`src/rtl/mac_seq_pkg.sv`:
```
// ============================================================================
// Module   : mac_seq_pkg
// Brief    : Shared state codes and datapath select constants for mac_seq_cu.
// Revision : 1.0 - initial release
// ============================================================================
`default_nettype none

package mac_seq_pkg;

   typedef enum logic [2:0] {
      ST_IDLE      = 3'd0,
      ST_LOAD_A    = 3'd1,
      ST_LOAD_B    = 3'd2,
      ST_MULT      = 3'd3,
      ST_WRITE_RAM = 3'd4,
      ST_READ_RAM  = 3'd5,
      ST_DONE      = 3'd6
   } state_t;

   localparam logic DA_A  = 1'b0;
   localparam logic DA_B  = 1'b1;
   localparam logic SA_RF = 1'b0;
   localparam logic SB_RF = 1'b1;

   function automatic int clog2_min1(input int n);
      return (n > 1) ? $clog2(n) : 1;
   endfunction

endpackage

`default_nettype wire

```
`src/rtl/mac_seq_wait_cnt.sv`:
```
// ============================================================================
// Module   : mac_seq_wait_cnt
// Brief    : Loadable down-counter with zero flag; times the multiplier wait.
// Revision : 1.0 - initial release
// ============================================================================
`default_nettype none

module mac_seq_wait_cnt #(
   parameter int WIDTH = 1
) (
   input  logic             clk,
   input  logic             reset,
   input  logic             i_load,
   input  logic [WIDTH-1:0] i_load_val,
   input  logic             i_dec,
   output logic             o_zero
);

   logic [WIDTH-1:0] r_count;

   always_ff @(posedge clk) begin
      if (reset) begin
         r_count <= '0;
      end else if (i_load) begin
         r_count <= i_load_val;
      end else if (i_dec && (r_count != '0)) begin
         r_count <= r_count - WIDTH'(1);
      end
   end

   assign o_zero = (r_count == '0);

endmodule

`default_nettype wire

```
`src/rtl/mac_seq_cu.sv`:
```
// ============================================================================
// Module   : mac_seq_cu
// Brief    : Sequencer for a NUM_PAIRS multiply-accumulate job with RAM write.
//            Optional macro MAC_SEQ_READBACK_EN adds the READ_RAM state.
// Revision : 1.0 - initial release
// ============================================================================
`default_nettype none

module mac_seq_cu
   import mac_seq_pkg::*;
#(
   parameter int RF_ADDR_W  = 3,
   parameter int RAM_ADDR_W = 3,
   parameter int NUM_PAIRS  = 2,
   parameter int MUL_LAT    = 1
) (
   input  logic                  clk,
   input  logic                  reset,
   input  logic                  start,
   input  logic [RF_ADDR_W-1:0]  adr_a_base,
   input  logic [RF_ADDR_W-1:0]  adr_b_base,
   input  logic [RAM_ADDR_W-1:0] ram_adr_in,
   output logic [RF_ADDR_W-1:0]  rf_adr,
   output logic                  w_rf,
   output logic                  DA,
   output logic                  SA,
   output logic                  SB,
   output logic                  acc_clr,
   output logic                  acc_en,
   output logic                  w_ram,
   output logic [RAM_ADDR_W-1:0] ram_adr,
   output logic                  busy,
   output logic                  done,
   output logic [2:0]            st_out
);

   localparam int c_IDX_W = clog2_min1(NUM_PAIRS);
   localparam int c_CNT_W = clog2_min1(MUL_LAT);

   state_t                r_state;
   state_t                w_next;
   logic [c_IDX_W-1:0]    r_idx;
   logic [RF_ADDR_W-1:0]  r_a_base;
   logic [RF_ADDR_W-1:0]  r_b_base;
   logic [RAM_ADDR_W-1:0] r_ram_adr;
   logic                  w_cnt_zero;
   logic                  w_last_pair;

   assign w_last_pair = (r_idx == c_IDX_W'(NUM_PAIRS - 1));

   mac_seq_wait_cnt #(
      .WIDTH (c_CNT_W)
   ) u_wait_cnt (
      .clk        (clk),
      .reset      (reset),
      .i_load     (r_state == ST_LOAD_B),
      .i_load_val (c_CNT_W'(MUL_LAT - 1)),
      .i_dec      (r_state == ST_MULT),
      .o_zero     (w_cnt_zero)
   );

   always_ff @(posedge clk) begin
      if (reset) begin
         r_state <= ST_IDLE;
      end else begin
         r_state <= w_next;
      end
   end

   // Job parameters are captured once in IDLE so base inputs may move mid-job.
   always_ff @(posedge clk) begin
      if (reset) begin
         r_idx     <= '0;
         r_a_base  <= '0;
         r_b_base  <= '0;
         r_ram_adr <= '0;
      end else if ((r_state == ST_IDLE) && start) begin
         r_idx     <= '0;
         r_a_base  <= adr_a_base;
         r_b_base  <= adr_b_base;
         r_ram_adr <= ram_adr_in;
      end else if ((r_state == ST_MULT) && w_cnt_zero && !w_last_pair) begin
         r_idx     <= r_idx + c_IDX_W'(1);
      end
   end

   always_comb begin
      w_next  = r_state;
      rf_adr  = '0;
      w_rf    = 1'b0;
      DA      = 1'b0;
      SA      = 1'b0;
      SB      = 1'b0;
      acc_clr = 1'b0;
      acc_en  = 1'b0;
      w_ram   = 1'b0;
      ram_adr = '0;
      busy    = 1'b1;
      done    = 1'b0;
      case (r_state)
         ST_IDLE: begin
            busy = 1'b0;
            if (start) w_next = ST_LOAD_A;
         end
         ST_LOAD_A: begin
            w_rf    = 1'b1;
            rf_adr  = r_a_base + RF_ADDR_W'(r_idx);
            DA      = DA_A;
            SA      = SA_RF;
            SB      = SB_RF;
            acc_clr = (r_idx == '0);
            w_next  = ST_LOAD_B;
         end
         ST_LOAD_B: begin
            w_rf   = 1'b1;
            rf_adr = r_b_base + RF_ADDR_W'(r_idx);
            DA     = DA_B;
            SA     = SA_RF;
            SB     = SB_RF;
            w_next = ST_MULT;
         end
         ST_MULT: begin
            if (w_cnt_zero) begin
               acc_en = 1'b1;
               w_next = w_last_pair ? ST_WRITE_RAM : ST_LOAD_A;
            end
         end
         ST_WRITE_RAM: begin
            w_ram   = 1'b1;
            ram_adr = r_ram_adr;
`ifdef MAC_SEQ_READBACK_EN
            w_next  = ST_READ_RAM;
`else
            w_next  = ST_DONE;
`endif
         end
`ifdef MAC_SEQ_READBACK_EN
         ST_READ_RAM: begin
            ram_adr = r_ram_adr;
            w_next  = ST_DONE;
         end
`endif
         ST_DONE: begin
            done   = 1'b1;
            w_next = ST_IDLE;
         end
         default: begin
            busy   = 1'b0;
            w_next = ST_IDLE;
         end
      endcase
   end

   assign st_out = r_state;

endmodule

`default_nettype wire

```
`config.mk`:
```
export PLATFORM = ihp-sg13g2
export DESIGN_NAME = mac_seq_cu
export DESIGN_NICKNAME = d
export VERILOG_FILES = /design/src/rtl/mac_seq_pkg.sv /design/src/rtl/mac_seq_wait_cnt.sv /design/src/rtl/mac_seq_cu.sv
export SDC_FILE = /design/constraint.sdc
export NUM_CORES = 1
export LEC_CHECK = 0
export ABC_CLOCK_PERIOD_IN_PS = 900
export BUFFER_PORTS_ARGS = -buffer_cell sg13g2_buf_2
export CORE_AREA = 22 22 87 90
export CTS_BUF_LIST = sg13g2_buf_4 sg13g2_buf_8 sg13g2_buf_16
export DETAILED_ROUTE_END_ITERATION = 8
export DIE_AREA = 0 0 109 112
export GPL_ROUTABILITY_DRIVEN = 0
export HOLD_SLACK_MARGIN = 0.02
export PLACE_DENSITY_LB_ADDON = 0.12
export SETUP_SLACK_MARGIN = 0.15
export SLEW_MARGIN = 20
export SYNTH_ARGS = -nofsm -noshare
export SYNTH_HDL_FRONTEND = slang
export SYNTH_HIERARCHICAL = 1
export SYNTH_SLANG_ARGS = --single-unit
```
`constraint.sdc`:
```
create_clock -name clk -period 0.9 [get_ports clk]
set_input_delay 0.09 -clock clk [delete_from_list [all_inputs] [get_ports clk]]
set_output_delay 0.09 -clock clk [all_outputs]
set_load 0.02 [all_outputs]
```
Word-level counts from Yosys, hierarchy flattened
Index checks and enable logic that the tools add are counted.

Flip-flop bits (word level): 14. Input bits: 12. Word-level logic and storage cells: 44.

Add/subtract/negate cells: 4. Equality and inequality tests: 7. Multiplexer cells: 14. Bitwise gates (word level): 2. Reductions and logical operators: 11.

Operators with widths (count): $pmux 3 s5 (1); $mux 3 (4); $mux 1 (8); $add 3x1->3 (2); $eq 3x2->1 const B (2); $eq 3x3->1 const B (2); $pmux 3 s2 (1); $reduce_or 2->1 (3); $reduce_or 5->1 (1); $logic_and 1x1->1 (4); $ne 2x2->1 const B (2); $eq 3x1->1 const B (1); $logic_not 3->1 (1); $not 1->1 (2); $reduce_and 2->1 (1); $add 1x1->1 const B (1); $logic_not 1->1 (1); $sub 1x1->1 const B (1).

Depth between registers and ports, before layout
Gate-level depths: netlist (run 1).

Depth after elaboration: 3. Depth in mapped cells: 6. Gate-level depth less buffers: 5.

Modules after synthesis
The synthesis (run 1) kept the hierarchy.

By module, submodules not included: mac_seq_cu (instances 1, cells each 100, area an instance 1533.2 sq um); mac_seq_wait_cnt (instances 1, cells each 7, area an instance 101.6 sq um).

Least setup slack after synthesis (run 1)
Ideal clock, no wire load.

Path kind: register to output. From: register r_state[0] (netlist: st_out[0]). To: output port rf_adr[0]. Arrival: 953 ps. Data required time: 810 ps. Setup slack: -143 ps. Stages on the path, launching flop included: 5. Cells stage by stage: dfrbpq_1 buf_4 nand2b_1 a21oi_1 and4_1.

Word-level cells in the longest chain between the ends: 2.

RTL lines: start: declaration (line mac_seq_cu.sv:40) `state_t r_state;`; start signal: assignment (line mac_seq_cu.sv:66) `r_state <= w_next;`; $eq 3x2->1 or $eq 3x1->1 (tied branches) (line mac_seq_cu.sv:100) `case (r_state)`; $pmux 3 s2 (*) (line mac_seq_cu.sv:100); end: declaration (line mac_seq_cu.sv:23) `output logic [RF_ADDR_W-1:0] rf_adr,`.

Mark *: on every way between the ends. The rest lies on a longest branch, timed or not.

Final worst setup path (run 1)
From: register r_state[1] (netlist: st_out[1]). To: output port rf_adr[1].

The elaborated chain is that of the path after synthesis.

==> results.yml, run 1 <==
timing:
  rsz0062_at_grt: "yes"
  worstMarginPinSlew_ns: 0.2074
  final_max_slew_viol_count: 0
  setup_violations: 23
  max_slew_margin_pct: 91.73
  fin_skew_ns: 0.001504
  post-route-period-util_pct: 123.2
  drv_fanout: 0
  hold_violations: 0
  worst_slack_ns: -0.2085
  hold_ws_ns: 0.08445
  max_freq_ghz: 0.9022
  finalCriticalPeriod_ns: 1.108
global_routing:
  grt_pass1_wl_um: 5803
  grt_pass1_vias: 965
  grt_antenna_before_repair: 0
  grt-ovfl-total: 0
  grt_usage_pct: 4.284
  grt_max_degree: 9
setup_path:
  r2r_end: "r_a_base[0]"
  timing_worst_setup_path_type: "reg2out"
  r2r_start: "st_out[1]"
  rrSetupSlack_ns: -0.06
  required_ns: 0.81
  critPathLaunchType: "register"
  r2r_cells: 8
  cp_max_fo: 6
  end_kind: "output port"
  crit_arrival_ns: 1.02
yosys:
  syn_inst: 107
  synth_area_mm2: 0.001635
  yosysWarningCount: 4
  ys_ff_latch: 14
  synth.avg_cell_area_um2: 15.28
  ys_seq_area_share_pct: 41.95
  synth.distinct_cells: 28
detailed_routing:
  drtIter0Drc: 35
  ant_nets: 0
  drc_errors: 0
  vias_per_cell: 4.868
  vias: 847
  drt_wl_total_um: 3642
  detail_route.wl_per_cell_um: 20.93
  dr.pass1.iters: 4
clocking:
  cts.path.max_buffers: 2
  path_clk_slew_ns: 0.05
  cts.sinks: 14
  htreeDepth: 1
  insertion_delay_ns: 0.18
  cts_tree: "built"
  cts_made_buffers: 3
  cts_hold_buf: 0
  cts-root-buf: "buf_4"
die:
  ios: 30
  initial_utilization_pct: 39.26
  die_w_um: 109
  core_mm2: 0.004164
  die_y_um: 112
  rows: 17
  taps: 0
  die-area_mm2: 0.01221
final_layout:
  fillCellCount: 240
  fin_util_pct: 61.39
  final_common_cell: "buf_2"
  final_nets: 187
  final_cell_mix: "buf_2, nand2_2, buf_8, tiehi, buf_1"
  drive_above_1_share_pct: 56.90
  seqCellArea_um2: 691.3
  syn_to_final_growth_pct: 56.38
  diodes: 0
  multi_input_area_um2: 929.0
min_path:
  worstHoldStart: "adr_b_base[2]"
  hold_class: "in2reg"
  hold_end: "r_b_base[2]"
  hold_depth: 3
placement:
  io_buffers: 28
  hpwlAfterDp_um: 2790
  dp_slack_ns: -0.01034
power_and_ir_drop:
  power_density_mw_per_mm2: 612.2
  power_leakage_uw: 0.1193
  ir_worst_vdd_uv: 6750
run_status:
  violations: "negative setup slack"
  outcome: "complete, but fails checks"
job:
  max_cap_viol_count: 0
-- worst max-delay path: stages (launching register included) --
cell      delay (ns)
dfrbpq_2        0.23
nor2b_2         0.18
nand2_2         0.08
mux2_1          0.14
and3_1          0.12
buf_2           0.10
-- report_power, final --
group	total [uW]	switching (uW)	internal (uW)
Combinational	389	181	208
Sequential	915	25.5	890
Clock	260	134	127
-- Yosys cell counts --
cell	instances	share of area [%]
a21oi_2	9	8.0
tiehi	2	0.89
nor4_1	2	1.3
buf_4	1	0.89
inv_1	4	1.3
nand3b_1	2	1.6
nor3_2	1	1.0
mux2_1	1	1.1
and2_1	7	3.9
nand2_2	11	7.3
a21oi_1	4	2.2
nand4_1	1	0.67
nor2_1	7	3.1
and4_1	1	0.89
or2_1	1	0.55
buf_8	2	2.9
xnor2_1	1	0.89
buf_1	3	1.3
xor2_1	1	0.89
nor3_1	1	0.55
nor2b_2	1	0.78
dfrbpq_1	14	42
nand2b_1	4	2.2
and3_1	3	2.3
tielo	1	0.44
nand3_1	5	2.8
o21ai_1	6	3.3
nand2_1	11	4.9
-- registers in the layout (all words and copies together) (netlist names) --
signal	flops
r_a_base	3
r_b_base	3
r_ram_adr	3
st_out	3
r_idx	1
u_wait_cnt/r_count	1
-- worst max-delay path by stage --
stage | start | endpoint
global placement | st_out[2] | rf_adr[1]
CTS | st_out[1] | rf_adr[1]
floorplan | st_out[0] | rf_adr[0]
detailed placement | st_out[1] | r_a_base[0]
finish | st_out[1] | rf_adr[1]
global route | st_out[1] | rf_adr[1]
-- what timing repair did --
action,4_1_cts,5_1_grt
pin swaps,11,12
setup buffers,13,2
gates resized for setup,31,18
endpoints found under the setup margin,26,29
-- metrics by stage --
stage                     area (um2)  setup TNS (ns)  cells  power [uW]
after floorplan                 1764               0    120        1094
final                           2556          -2.192    174        1565
after detailed placement        2041        -0.02052    155        1187
after global placement          2041               0    155        1183
after global routing            2556          -3.713    174        1641
after CTS                       2402          -1.805    172        1532
-- metal layers --
metal | GRT usage (%) | vias to the layer above | wire length (um)
Metal4 | 0 | 0 | 18
Metal2 | 11.22 | 354 | 2161
Metal5 | 0 | - | 0
Metal1 | - | 484 | -
Metal3 | 6.587 | 9 | 1462
-- cell type report --
type | count | share of cell area, %
Multi-Input combinational cell | 80 | 36.34
Inverter | 4 | 0.9936
Sequential cell | 14 | 27.04
Clock buffer | 3 | 1.703
Tie cell | 16 | 4.542
Clock inverter | 1 | 0.2129
Timing Repair Buffer | 56 | 29.17
-- cells by family after synthesis --
family	share of synthesized area, %
other	1.332
and+or+nand+nor	33.85
AOI/OAI and AO/OA	13.54
muxes	1.110
xor gates and xnor gates	1.776
DFF	41.95
buffers and inverters	6.437
Power figures use the tool's default switching activity.
==> inputs of run 2 (changes only) <==
--- a/config.mk
+++ b/config.mk
@@ -12,7 +12,7 @@
 export DETAILED_ROUTE_END_ITERATION = 8
 export DIE_AREA = 0 0 109 112
 export GPL_ROUTABILITY_DRIVEN = 0
-export HOLD_SLACK_MARGIN = 0.02
+export HOLD_SLACK_MARGIN = 0.12
 export PLACE_DENSITY_LB_ADDON = 0.12
 export SETUP_SLACK_MARGIN = 0.15
 export SLEW_MARGIN = 20
==> run 2 against run 1 <==
Net effect:
- largest power group unchanged
- setup slack better by 0.0025 ns
- die area unchanged
- clock power about the same
- power up 1.9%
- core utilization up 4.7 points
- the flow still finishes with violations (negative setup slack)
- sequential power about the same
- largest cell class is now non-clock buffers
- sequential share of layout area down 1.9 points
- first-iteration DRC count up 5.7%
- clock skew about the same
- critical path depth unchanged
==> results.yml, run 2 (synthesis gave the netlist of run 1 again) <==
die:
  die-area_mm2: 0.01221
  taps: 0
  initial_utilization_pct: 39.26
  die_y_um: 112
  rows: 17
  ios: 30
  core_mm2: 0.004164
  die_w_um: 109
timing:
  worstMarginPinSlew_ns: 0.2067
  finalCriticalPeriod_ns: 1.106
  rsz0062_at_grt: "yes"
  max_slew_margin_pct: 91.76
  worst_slack_ns: -0.2059
  setup_violations: 23
  drv_fanout: 0
  post-route-period-util_pct: 122.9
  final_max_slew_viol_count: 0
  max_freq_ghz: 0.9042
  fin_skew_ns: 0.001614
  hold_violations: 0
power_and_ir_drop:
  power_density_mw_per_mm2: 579.5
  seq_power_share_pct: 57.4
  switching_share_pct: 21.48
  switchingPower_uw: 342.6
  clkPwrFrac_pct: 16.3
  power_leakage_uw: 0.1138
  ir_worst_vdd_uv: 6749
  internal-power_uw: 1252
  combPwrFrac_pct: 26.3
setup_path:
  crit_chain: "nor2b_2 -> nand2_2 -> mux2_1 -> and3_1 -> buf_2"
  r2r_start: "st_out[1]"
  path_buf_inv: 1
  rrSetupSlack_ns: -0.06
  timing.critical_path.slowest_stage_cell: "dfrbpq_2"
  r2r_cells: 8
  crit_arrival_ns: 1.02
  critPathLaunchType: "register"
  critPathMaxStageDelay_ns: 0.23
  cp_max_fo: 6
  required_ns: 0.81
  cp_top_family: "simple AND/OR/NAND/NOR gates"
  end_kind: "output port"
  r2r_end: "r_a_base[0]"
  timing_worst_setup_path_type: "reg2out"
clocking:
  cts.path.max_buffers: 2
  cts_tree: "built"
  cts-root-buf: "buf_4"
  insertion_delay_ns: 0.18
  path_clk_slew_ns: 0.05
  cts.sinks: 14
  htreeDepth: 1
  cts_made_buffers: 3
detailed_routing:
  drc_errors: 0
  drtIter0Drc: 37
  drt_wl_total_um: 3671
  detail_route.wl_per_cell_um: 19.74
  dr.pass1.iters: 4
  vias_per_cell: 4.731
  ant_nets: 0
  vias: 880
run_status:
  outcome: "complete, but fails checks"
  violations: "negative setup slack"
min_path:
  hold_class: "in2reg"
  hold_end: "u_wait_cnt/r_count"
  hold_depth: 3
  worstHoldStart: "reset"
placement:
  hpwlAfterDp_um: 2790
  io_buffers: 28
  dp_slack_ns: -0.01034
  place_inst: 155
final_layout:
  fillCellCount: 219
  instances_no_fill: 186
  final_common_cell: "buf_2"
  diodes: 0
  syn_to_final_growth_pct: 68.37
  seqCellArea_um2: 691.3
  multi_input_area_um2: 929.0
  drive_above_1_share_pct: 53.23
  final_nets: 199
  final_cell_mix: "buf_2, nand2_2, buf_8, tiehi, buf_1"
global_routing:
  grt_max_degree: 9
  grt_pass1_vias: 995
  grt-ovfl-total: 0
  grt_usage_pct: 4.368
  grt_antenna_before_repair: 0
  grt_pass1_wl_um: 5961
job:
  max_cap_viol_count: 0
-- run 2: changes by cell type in the layout (fill, tap and decap cells not counted), sizes merged --
cell / change
dlygate4sd3: +12
-- run 2: power groups by stage --
stage | Clock [uW] | Sequential (uW) | Combinational, uW
after floorplan | 0 | 924 | 170
after global placement | 0 | 923 | 260
after detailed placement | 0 | 924 | 263
after CTS | 273 | 913 | 378
after global routing | 301 | 918 | 454
final | 260 | 916 | 420
-- run 2: worst register-to-register path: cells and delay by family, from the launching register on --
family                 cells  stage delay (ns)
AND/OR/NAND/NOR            3             0.21
flip-flops                 1             0.22
buffers and inverters      4             0.36
AO/OA/AOI/OAI              1             0.05
-- run 2: per-stage QoR --
stage / setup TNS [ns] / cell area [um2] / total power, uW / hold WS (ns) / util (%)
finish: -2.234 / 2752 / 1595 / 0.1687 / 66.10
CTS: -1.803 / 2598 / 1563 / 0.1692 / 62.40
global route: -3.651 / 2752 / 1673 / 0.1868 / 66.10
global placement: 0 / 2041 / 1183 / 0.2627 / 49.02
detailed placement: -0.02052 / 2041 / 1187 / 0.2666 / 49.02
floorplan: 0 / 1764 / 1094 / 0.1399 / -
-- run 2: worst max-delay path by stage --
stage	startpoint	endpoint	slack (ns)	cells past startpoint
final	st_out[1]	rf_adr[1]	-0.21	5
after CTS	st_out[1]	rf_adr[1]	-0.18	5
after global routing	st_out[1]	rf_adr[1]	-0.26	5
after global placement	st_out[2]	rf_adr[1]	0.008	5
after floorplan	st_out[0]	rf_adr[0]	0.006	4
after detailed placement	st_out[1]	r_a_base[0]	-0.01	7
-- run 2: repair_timing --
action,in CTS,in global routing
endpoints found under the setup margin,26,29
hold buffers,12,0
resized for setup,31,18
pin swaps,11,12
setup buffers,13,2
hold endpoints to repair,10,0
-- run 2: final cells by class --
type	instances	area share, %
inverter	4	0.9229
multi-input combinational	80	33.75
clock buffer	3	1.582
sequential	14	25.12
clock inverter	1	0.1978
timing repair buffer	68	34.21
tie	16	4.219
-- run 2: per-layer routing --
metal	global-route usage (%)	vias up	wire (um)
Metal2	11.51	366	2201
Metal3	6.674	7	1454
Metal1	-	507	-
Metal5	0	-	0
Metal4	0	0	14
